===== src/rtl/gameplay_control_n.sv =====
// Tower-game gameplay controller: turns key presses and the overlap flag into
// datapath load/move/retry strobes, and keeps the row, chance and score counters.
module gameplay_control_n #(
    parameter int NUM_ROWS     = 7,
    parameter int ROW_HEIGHT   = 16,
    parameter int Y_BASE       = 104,
    parameter int Y_W          = 7,
    parameter int CHANCE_W     = 3,
    parameter int INIT_CHANCES = 3,
    parameter int SCORE_W      = 8
) (
    input  logic                          clk,
    input  logic                          resetn,
    input  logic                          s,
    input  logic                          p,
    input  logic                          o,
    output logic                          ld_y,
    output logic [Y_W-1:0]                new_y,
    output logic                          enable,
    output logic                          move_on,
    output logic                          go_back,
    output logic                          inc_score,
    output logic                          dec_chances,
    output logic [1:0]                    game_status,
    output logic [$clog2(NUM_ROWS)-1:0]   row,
    output logic [CHANCE_W-1:0]           chances,
    output logic [SCORE_W-1:0]            score
);
    localparam int ROW_W = $clog2(NUM_ROWS);

    localparam logic [1:0] ST_PAUSED  = 2'b00;
    localparam logic [1:0] ST_PLAYING = 2'b01;
    localparam logic [1:0] ST_WIN     = 2'b10;
    localparam logic [1:0] ST_LOSE    = 2'b11;

    typedef enum logic [1:0] {S_LOAD, S_PLAY, S_WIN, S_LOSE} state_t;

    state_t               state_q, state_d;
    logic                 s_q;
    logic [ROW_W-1:0]     row_q, row_d;
    logic [CHANCE_W-1:0]  chances_q, chances_d;
    logic [SCORE_W-1:0]   score_q, score_d;
    logic [Y_W-1:0]       new_y_q, new_y_d;
    logic [1:0]           status_q, status_d;
    logic                 ld_y_q, ld_y_d, move_on_q, move_on_d, go_back_q, go_back_d;
    logic                 inc_q, inc_d, dec_q, dec_d, enable_q, enable_d;
    logic                 press;

    // s_q resets high so a key held through reset is not seen as a press.
    assign press = s & ~s_q;

    always_comb begin
        state_d   = state_q;
        row_d     = row_q;
        chances_d = chances_q;
        score_d   = score_q;
        status_d  = status_q;
        ld_y_d    = 1'b0;
        move_on_d = 1'b0;
        go_back_d = 1'b0;
        inc_d     = 1'b0;
        dec_d     = 1'b0;
        enable_d  = 1'b0;
        case (state_q)
            S_LOAD: begin
                state_d  = S_PLAY;
                enable_d = ~p;
                status_d = p ? ST_PAUSED : ST_PLAYING;
            end
            S_PLAY: begin
                enable_d = ~p;
                status_d = p ? ST_PAUSED : ST_PLAYING;
                // A press during pause is dropped rather than queued.
                if (press && !p) begin
                    enable_d = 1'b0;
                    if (o) begin
                        inc_d   = 1'b1;
                        score_d = (score_q == '1) ? score_q : score_q + SCORE_W'(1);
                        if (row_q == ROW_W'(NUM_ROWS - 1)) begin
                            state_d  = S_WIN;
                            status_d = ST_WIN;
                        end else begin
                            row_d     = row_q + ROW_W'(1);
                            state_d   = S_LOAD;
                            ld_y_d    = 1'b1;
                            move_on_d = 1'b1;
                        end
                    end else begin
                        dec_d     = 1'b1;
                        go_back_d = 1'b1;
                        if (chances_q == CHANCE_W'(1)) begin
                            chances_d = '0;
                            state_d   = S_LOSE;
                            status_d  = ST_LOSE;
                        end else begin
                            chances_d = chances_q - CHANCE_W'(1);
                            state_d   = S_LOAD;
                            ld_y_d    = 1'b1;
                        end
                    end
                end
            end
            S_WIN, S_LOSE: begin
                status_d = (state_q == S_WIN) ? ST_WIN : ST_LOSE;
                if (press) begin
                    row_d     = '0;
                    score_d   = '0;
                    chances_d = CHANCE_W'(INIT_CHANCES);
                    state_d   = S_LOAD;
                    status_d  = ST_PLAYING;
                    ld_y_d    = 1'b1;
                    move_on_d = 1'b1;
                end
            end
            default: begin
                state_d  = S_LOAD;
                row_d    = '0;
                ld_y_d   = 1'b1;
                status_d = ST_PLAYING;
            end
        endcase
        new_y_d = Y_W'(Y_BASE - int'(row_d) * ROW_HEIGHT);
    end

    always_ff @(posedge clk or posedge resetn) begin
        if (resetn) begin
            state_q   <= S_LOAD;
            s_q       <= 1'b1;
            row_q     <= '0;
            chances_q <= CHANCE_W'(INIT_CHANCES);
            score_q   <= '0;
            new_y_q   <= Y_W'(Y_BASE);
            status_q  <= ST_PLAYING;
            ld_y_q    <= 1'b1;
            move_on_q <= 1'b1;
            go_back_q <= 1'b0;
            inc_q     <= 1'b0;
            dec_q     <= 1'b0;
            enable_q  <= 1'b0;
        end else begin
            state_q   <= state_d;
            s_q       <= s;
            row_q     <= row_d;
            chances_q <= chances_d;
            score_q   <= score_d;
            new_y_q   <= new_y_d;
            status_q  <= status_d;
            ld_y_q    <= ld_y_d;
            move_on_q <= move_on_d;
            go_back_q <= go_back_d;
            inc_q     <= inc_d;
            dec_q     <= dec_d;
            enable_q  <= enable_d;
        end
    end

    assign ld_y        = ld_y_q;
    assign new_y       = new_y_q;
    assign enable      = enable_q;
    assign move_on     = move_on_q;
    assign go_back     = go_back_q;
    assign inc_score   = inc_q;
    assign dec_chances = dec_q;
    assign game_status = status_q;
    assign row         = row_q;
    assign chances     = chances_q;
    assign score       = score_q;
endmodule


===== config.mk =====
export PLATFORM = asap7
export DESIGN_NAME = gameplay_control_n
export DESIGN_NICKNAME = d
export VERILOG_FILES = /design/src/rtl/gameplay_control_n.sv
export SDC_FILE = /design/constraint.sdc
export NUM_CORES = 1
export LEC_CHECK = 0
export BUFFER_PORTS_ARGS = -buffer_cell BUFx4_ASAP7_75t_R
export CAP_MARGIN = 0
export CORE_ASPECT_RATIO = 0.75
export CORE_UTILIZATION = 45
export CORNER = BC
export DETAILED_ROUTE_END_ITERATION = 8
export PLACE_DENSITY = 0.74
export SLEW_MARGIN = 30
export SYNTH_ARGS = -nofsm -noshare
export SYNTH_HDL_FRONTEND = slang
export SYNTH_SLANG_ARGS = --single-unit

===== constraint.sdc =====
# times in ps, capacitances in fF
create_clock -name clk -period 370 [get_ports clk]
set_input_delay 18.5 -clock clk [delete_from_list [all_inputs] [get_ports clk]]
set_output_delay 18.5 -clock clk [all_outputs]
set_load 1 [all_outputs]

==> impl_metrics.yaml, run 1 <==
power:
  p_leak_nw: 13.3
  p_sw_share_pct: 37.8
  power.switching_mw: 0.173
  power_frac_seq_pct: 38.9
  powerDensity_nw_per_um2: 17800
  peakVddDrop_v: 0.00431
  intPower_mw: 0.284
  clockPowerShare_pct: 9.1
  power_frac_comb_pct: 52.0
placement:
  hpwl_um: 284
  gp_congestion: 0.498
  place.port_buffers: 29
  dp.cells: 243
logic_synthesis:
  synth_compound_area_share_pct: 15.9
  synth_top_area_share_pct: 47.7
  synth_area_per_cell_um2: 0.135
  syn_inst: 153
  synth_comb_area_leader: "simple AND/OR/NAND/NOR gates"
  yosys.area_share.adder_pct: 0
  ys_warn_count: 1
  synthSimpleGateAreaFrac_pct: 23.5
  synthTopCellsByArea: "DFFASRHQNx1, INVx1, AO21x1, AND4x1, OR3x1"
  ys_ff_latch: 26
  yosysSeqAreaShare_pct: 47.7
  synth_top_cell_by_area: "DFFASRHQNx1"
  synth.distinct_cells: 28
  syn_area_um2: 20.7
  synth_xor_area_share_pct: 1.62
global_routing:
  overflow: 0
  grt_use_total_pct: 6.16
  grt_pass1_wl_um: 621
  grt_pass1_vias: 1418
  grt_max_degree: 27
timing:
  hold_violations: 0
  finalSetupTns_ps: 0
  max_freq_mhz: 4400
  fin_crit_sh_pct: 61.4
  rsz0062_at_grt: "false"
  fin_worst_skew_ps: 3.44
  max-slew-margin-rel_pct: 45.3
  finalSetupViolations: 0
  period_needed_ps: 227
  worstMarginPinSlew_ps: 175
  finalMaxSlewViolations: 0
die:
  initial_core_util_pct: 46.9
  die_x_um: 9.82
  std_cell_rows: 21
  io_pins: 34
  dieArea_um2: 77.3
  core_area_um2: 44.1
  fp.dieH_um: 7.87
cts:
  clock_sinks: 26
  cts_resized: 0
  cts_root_buf: "BUFx2"
  clkLatencyLatePin_ps: 37
  post-cts-setup-buffers: 0
  cts_buffers: 3
  htreeDepth: 1
  clk_path_buf_depth: 2
  path_clk_slew_ps: 30
  tritoncts: "built"
layout:
  finalNetCount: 213
  final_common_cell: "INVx1"
  area_growth_pct: 23.9
  n_antenna_cell: 0
  layout_common_cells: "INVx1, BUFx4, TIEHIx1"
  drive_gt1_share_pct: 26.7
  fill_cells: 223
  multi_input_area_um2: 8.49
  seq_area_um2: 9.86
  stdcell_count: 248
setup_path:
  arrival_ps: 262
  cp.required_ps: 405
  crit_start: "state_q[1]"
  rr_worst_depth: 6
  cp-start-kind: "flip-flop"
  crit_type: "flip-flop to flip-flop"
  r2r_slack_ps: 143
  worstSetupEndpoint: "score[2]"
  worstReg2RegStart: "state_q[1]"
  worstReg2RegEnd: "score[2]"
  endpoint_kind: "flip-flop"
  path_max_fanout: 24
route:
  drt_iter0_markers: 23
  ant_nets: 0
  routed_via_density: 6.22
  routedWlPerCell_um: 1.51
  vias: 1542
  firstDrtPassIters: 3
  drt-total-wl_um: 375
  remaining_drc_errors: 0
min_path:
  hold_start: "o"
  hold_path.class: "input port to flip-flop"
job:
  drv_cap: 0
outcome:
  run_status: "completed"
-- sequential cells by signal, indices dropped and copies added, names as in the netlist --
register,cells
score,8
chances,3
row,3
game_status,2
new_y,2
state_q,2
dec_chances,1
enable,1
inc_score,1
ld_y,1
move_on,1
s_q,1
-- metrics by stage --
step / power [mW] / util [%] / worst slack, ps / hold WS [ps] / area (um^2)
2_1_floorplan: 0.347 / - / 165 / 8.53 / 21.9
3_3_place_gp: 0.415 / 57.2 / 153 / 27.8 / 25.2
3_5_place_dp: 0.418 / 57.2 / 150 / 27.8 / 25.2
4_1_cts: 0.458 / 58.1 / 148 / 1.05 / 25.6
5_1_grt: 0.473 / 58.1 / 140 / 1.18 / 25.6
6_report: 0.457 / 58.1 / 143 / 2.38 / 25.6
-- cells in the mapped netlist --
cell	count
OA211x2	4
AOI22x1	1
AO21x1	13
AOI21x1	5
OA21x2	5
AND5x1	3
AND4x2	2
DFFASRHQNx1	26
TIEHIx1	1
TIELOx1	1
XNOR2x2	1
NAND2x1	6
BUFx2	9
AND2x2	3
OR3x1	8
AND4x1	7
AO21x2	2
AO32x1	1
AND3x1	7
INVx1	30
OR4x2	2
NOR2x1	7
OR4x1	4
OR2x2	1
AO22x1	1
XNOR2x1	1
BUFx12f	1
OR5x1	1
-- worst min path at each step --
stage	endpoint	slack [ps]	cells after the start
floorplan	s_q	9	0
global placement	s_q	28	1
detailed placement	s_q	28	1
CTS	inc_score	1	2
global route	inc_score	1	2
finish	inc_score	2	2
-- power by group through the flow --
stage / registers [mW] / clock network [mW] / logic [mW]
after floorplan: 0.175 / 0 / 0.172
after global placement: 0.180 / 0 / 0.235
after detailed placement: 0.180 / 0 / 0.237
after CTS: 0.177 / 0.0428 / 0.238
after global routing: 0.180 / 0.0445 / 0.248
final: 0.178 / 0.0415 / 0.238
-- worst max-delay path: stages, from the launching register on --
cell and delay [ps]:
DFFASRHQNx1 43, BUFx3 29, INVx1 28, AO21x1 24, OA211x2 46, AND5x1 30
OR3x1 20
-- logic make-up (layout without fill, tap and decap cells) --
family,Yosys count,in the layout
xor gates and xnor gates,2,2
AOI/OAI and AO/OA,32,32
buffers and inverters,40,65
and+or+nand+nor,51,51
DFF,26,26
other,2,30
-- layer usage --
metal / track usage (%) / vias to the layer above / routed length [um] / part of all wire [%]
M7: 0 / - / 0 / 0
M6: 0 / 0 / 0 / 0
M5: 1.50 / 0 / 12 / 3.2
M4: 2.55 / 21 / 34 / 9.1
M3: 13.3 / 95 / 186 / 50
M2: 12.6 / 838 / 141 / 38
M1: - / 588 / - / -
-- what timing repair did --
action	4_1_cts	5_1_grt
hold buffers	2	0
setup endpoints to repair	0	0
hold endpoints to repair	1	0
-- cell type report --
type                    instances  share of cell area [%]
flip-flops and latches         26                    38.5
multi-input cells              85                    33.1
repair buffers                 32                    12.5
inverters                      30                    5.13
tie cells                      30                    5.13
well taps                      42                    4.78
clock buffers                   3                   0.854
Note: power is estimated with default switching activity, not from simulation.
==> inputs of run 2 (changes only) <==
- ABC_AREA: default -> 1
- PLACE_DENSITY: 0.74 -> 0.73
- clock period: 370 -> 230 ps (I/O delays scaled with it)
==> run 2 against run 1 <==
Cell area rose by 13%; wire length increased by 3.2%; sequential cell count unchanged; area after synthesis rose by 12%; critical path depth is 2 higher; combinational power is 53% higher; sequential power up 39%; first-iteration DRC count fell by 17%; power up 54%; clock power is 110% higher; synthesized cell count up 10%; clock skew about the same; critical path type unchanged.
==> impl_metrics.yaml, run 2 <==
layout:
  n_antenna_cell: 0
  final_util_pct: 59.2
  final_common_cell: "BUFx4"
  layout_common_cells: "BUFx4, INVx1, TIEHIx1"
  drive_gt1_share_pct: 30.7
  area_growth_pct: 25.1
  largest_register_ffs: 8
  finalNetCount: 237
timing:
  rsz0062_at_grt: "false"
  fin_crit_sh_pct: 87.6
  finalSetupTns_ps: 0
  worstMarginPinSlew_ps: 142
  period_needed_ps: 201
  fin_worst_skew_ps: 3.41
  max-slew-margin-rel_pct: 55.6
  max_freq_mhz: 4960
  finalWorstSetupSlack_ps: 28.5
  finalMaxSlewViolations: 0
  whs_ps: 6.44
  hold_violations: 0
  finalSetupViolations: 0
logic_synthesis:
  synth_area_per_cell_um2: 0.137
  syn_area_um2: 23.2
  syn_inst: 169
  synth_xor_area_share_pct: 3.46
  yosysMostFrequentCell: "INVx1"
  yosysSeqAreaShare_pct: 42.5
  ys_top_cells_by_count: "INVx1, DFFASRHQNx1, NAND2x1"
  synthTopCellsByArea: "DFFASRHQNx1, NAND2x1, OAI21x1, INVx1, NOR2x1"
  synth_top_area_share_pct: 42.5
  async_flop_share_pct: 100
  synth_compound_area_share_pct: 18.5
  synth_top_cell_by_area: "DFFASRHQNx1"
  ys_warn_count: 1
  synthSimpleGateAreaFrac_pct: 23.1
  synth_ff_type: "DFFASRHQNx1"
  synth_comb_area_leader: "simple AND/OR/NAND/NOR gates"
  synth.distinct_cells: 32
  ys_ff_latch: 26
  yosys.area_share.adder_pct: 0
route:
  routedWlPerCell_um: 1.41
  vias: 1568
  routed_via_density: 5.70
  drt-total-wl_um: 387
  firstDrtPassIters: 2
  ant_nets: 0
  drt_iter0_markers: 19
  remaining_drc_errors: 0
die:
  initial_core_util_pct: 47.3
  std_cell_rows: 22
  die_x_um: 10.3
  dieArea_um2: 84.6
  fp.dieH_um: 8.22
  io_pins: 34
  core_area_um2: 49.1
min_path:
  hold_path.class: "input port to flip-flop"
global_routing:
  grt_max_degree: 20
  grt_use_total_pct: 5.87
  grt_pass1_wl_um: 650
  overflow: 0
  grt_pass1_vias: 1441
cts:
  htreeDepth: 1
  cts_buffers: 3
  clk_path_buf_depth: 2
  path_clk_slew_ps: 32
  post-cts-setup-buffers: 0
  clock_sinks: 26
  clkLatencyLatePin_ps: 37
  cts_root_buf: "BUFx2"
  tritoncts: "built"
setup_path:
  endpoint_kind: "flip-flop"
  cp.required_ps: 264
  arrival_ps: 236
  crit_type: "flip-flop to flip-flop"
  cp-start-kind: "flip-flop"
  path_max_fanout: 15
power:
  powerDensity_nw_per_um2: 24200
  peakVddDrop_v: 0.00860
  power_mw: 0.702
  p_leak_nw: 15.0
placement:
  gp_congestion: 0.496
  pre_cts_slack_ps: 33.9
  hpwl_um: 301
  place.port_buffers: 29
job:
  drv_cap: 0
outcome:
  run_status: "completed"
[run 2: cell count changes after synthesis, moves of 3 or more]
| cell | previous run | this run |
|---|---|---|
| OR3x1 | 8 | 0 |
| NOR2x2 | 0 | 4 |
| XOR2x2 | 0 | 4 |
| NOR2x1 | 7 | 13 |
| OR4x1 | 4 | 1 |
| OA211x2 | 4 | 1 |
| OA21x2 | 5 | 2 |
| NAND2x1 | 6 | 21 |
| INVx2 | 0 | 4 |
| AND5x1 | 3 | 0 |
| AND4x1 | 7 | 0 |
| AND3x1 | 7 | 4 |
| OAI21x1 | 0 | 13 |
[run 2: per-layer routing]
metal	GRT usage (%)	up-vias	routed length, um
M1	-	611	-
M2	14.2	848	161
M3	10.9	96	177
M4	2.62	13	43
M5	0.965	0	4
M6	0	0	0
M7	0	-	0
[run 2: through the flow]
step / cells / instance area, um^2
final: 275 / 29.0
after global routing: 275 / 29.0
after CTS: 274 / 29.0
after detailed placement: 264 / 28.1
after global placement: 264 / 28.1
after floorplan: 197 / 24.4
[run 2: path summary, 6_finish.rpt]
kind | slack, ps | cells after the start | startpoint | to
hold / removal | 6 | 4 | p | game_status[0]
min in group asynchronous | 7 | 2 | resetn | chances[2]
hold reg to reg | 44 | 1 | chances[1] | chances[1]
setup / recovery | 29 | 8 | score[0] | score[7]
setup reg to reg | 29 | 8 | score[0] | score[7]
max in group asynchronous | 158 | 3 | resetn | score[4]
[run 2: layout make-up]
class                      count  area [um^2]
timing repair buffer          39         3.73
tie                           30         1.31
fill                         253         20.0
tap                           44         1.28
sequential                    26         9.86
clock buffer                   4        0.394
multi-input combinational     96         10.5
inverter                      36         2.00
[run 2: worst max-delay path, stage by stage (launching register included)]
cell and delay, ps:
DFFASRHQNx1 60, NOR2x2 20, NAND3x2 21, NOR2x2 16, NAND3x2 15, OAI21x1 8
BUFx3 26, NAND2x1 17, OAI21x1 10
[run 2: cells by family after synthesis]
family | Yosys count
other | 2
AND/OR/NAND/NOR | 52
XOR/XNOR | 5
flip-flops | 26
AO/OA/AOI/OAI | 39
buffers and inverters | 45
[run 2: repair_timing]
item | in CTS | in global routing
setup endpoints to repair | 0 | 0
gates resized for setup | 0 | 0
endpoints found under the hold margin | 4 | 1
hold buffers | 6 | 1
[run 2: report_power, final]
| group | switching (mW) | internal (mW) | leakage [nW] |
|---|---|---|---|
| logic | 0.179 | 0.186 | 11.9 |
| registers | 0.0475 | 0.200 | 2.84 |
| clock network | 0.0513 | 0.0376 | 0.283 |
| total | 0.278 | 0.424 | 15.0 |
==> inputs of run 3 (changes only) <==
- REMOVE_ABC_BUFFERS: default -> 1
==> run 3 against run 2 <==
Critical path depth unchanged; cell area fell by 0.35%; fmax up 0.11%; combinational power about the same; highest routed layer unchanged; worst setup slack better by 0.22 ps; non-clock buffer count grew 1; wire length fell by 7.5%; register-to-register slack about the same; first-iteration DRC count decreased by 63%; clock-buffer cell count is 1 lower; power shrank 3.6%; sequential power barely moved.
==> impl_metrics.yaml, run 3 (synthesis results as in run 2) <==
die:
  core_area_um2: 49.1
  fp.dieH_um: 8.22
  io_pins: 34
  initial_core_util_pct: 47.3
  dieArea_um2: 84.6
  die_x_um: 10.3
  std_cell_rows: 22
setup_path:
  cp.required_ps: 263
  path_max_fanout: 15
  path_cells: "NOR2x2, NAND3x2, NOR2x2, NAND3x2, OAI21x1, BUFx3, NAND2x1, OAI21x1"
  cp_top_family: "simple AND/OR/NAND/NOR gates"
  cpMaxStageDelayCell: "DFFASRHQNx1"
  crit_buf_inv: 1
  endpoint_kind: "flip-flop"
  cp.depth: 8
  max_stage_delay_ps: 60
  cp-start-kind: "flip-flop"
  rr_worst_depth: 8
  arrival_ps: 234
  crit_type: "flip-flop to flip-flop"
timing:
  finalWorstSetupSlack_ps: 28.7
  finalMaxSlewViolations: 0
  worstMarginPinSlew_ps: 65.6
  hold_violations: 0
  fin_worst_skew_ps: 3.69
  max-slew-margin-rel_pct: 79.5
  finalSetupViolations: 0
  finalSetupTns_ps: 0
  rsz0062_at_grt: "false"
  period_needed_ps: 201
  fin_crit_sh_pct: 87.5
  max_freq_mhz: 4970
global_routing:
  overflow: 0
  grt_pass1_vias: 1371
  grt_pass1_wl_um: 604
  grt_max_degree: 27
  grt_use_total_pct: 5.50
route:
  firstDrtPassIters: 2
  m3_wirelength_um: 157
  wl_m2_um: 148
  dr_wl_m4_um: 41
  drt-total-wl_um: 358
  routed_via_density: 5.52
  ant_nets: 0
  routedWlPerCell_um: 1.30
  remaining_drc_errors: 0
  vias: 1518
  drt_iter0_markers: 7
layout:
  final_common_cell: "BUFx4"
  finalNetCount: 238
  final_util_pct: 58.9
  largest_register_ffs: 8
  layout_common_cells: "BUFx4, INVx1, TIEHIx1"
  area_growth_pct: 24.7
  n_antenna_cell: 0
  drive_gt1_share_pct: 30.7
min_path:
  min_delay_path_depth: 4
  hold_path.class: "input port to flip-flop"
power:
  p_leak_nw: 14.9
  power_mw: 0.677
  powerDensity_nw_per_um2: 23400
  peakVddDrop_v: 0.00589
placement:
  place.port_buffers: 29
  gp_congestion: 0.498
  hpwl_um: 279
  pre_cts_slack_ps: 34.0
cts:
  htreeDepth: 1
  cts_root_buf: "BUFx2"
  clock_sinks: 26
  clkLatencyLatePin_ps: 37
  clk_path_buf_depth: 2
  cts_buffers: 3
  tritoncts: "built"
  cts_resized: 0
  path_clk_slew_ps: 30
job:
  drv_cap: 0
outcome:
  run_status: "completed"
-- run 3: changes by cell type in the layout (fill, tap and decap cells not counted) --
cell / before / now
BUFx8: 1 / 0
BUFx2: 10 / 11
-- run 3: timing repair --
action | CTS | global route
setup endpoints to repair | 0 | 0
hold endpoints to repair | 10 | 1
setup buffers | 0 | 0
hold buffers | 7 | 1
-- run 3: final timing paths --
kind | start | to | slack [ps]
setup / recovery | score[0] | score[2] | 29
hold reg to reg | chances[1] | chances[1] | 44
hold / removal | p | game_status[0] | 7
min in group asynchronous | resetn | row[2] | 10
max in group asynchronous | resetn | new_y[5] | 180
setup reg to reg | score[0] | score[2] | 29
-- run 3: power breakdown --
part,switching [mW],total [mW],leakage (nW),internal [mW]
Combinational,0.177,0.364,12.0,0.187
Sequential,0.0469,0.247,2.84,0.200
Clock,0.0477,0.0657,0.130,0.0180
-- run 3: layout make-up --
type | instances | area, um^2
Tie cell | 30 | 1.31
Timing Repair Buffer | 40 | 3.81
Sequential cell | 26 | 9.86
Inverter | 36 | 2.00
Fill cell | 281 | 20.1
Tap cell | 44 | 1.28
Clock buffer | 3 | 0.219
Multi-Input combinational cell | 96 | 10.5
-- run 3: through the flow --
step / hold slack, ps / cell area (um^2) / cells
2_1_floorplan: 1.53 / 23.6 / 188
3_3_place_gp: 19.0 / 28.1 / 264
3_5_place_dp: 19.1 / 28.1 / 264
4_1_cts: 0.658 / 28.9 / 274
5_1_grt: 5.83 / 28.9 / 275
6_report: 7.33 / 28.9 / 275
-- run 3: worst min-delay path, stage by stage --
cell     delay, ps
BUFx2           10
BUFx4           17
BUFx2           13
OAI22x1          6
-- run 3: routing by layer --
metal / track usage (%) / share of wire, %
M4: 2.57 / 11
M7: 0 / 0
M3: 9.48 / 44
M5: 1.88 / 2.8
M2: 13.3 / 41
M6: 0 / 0
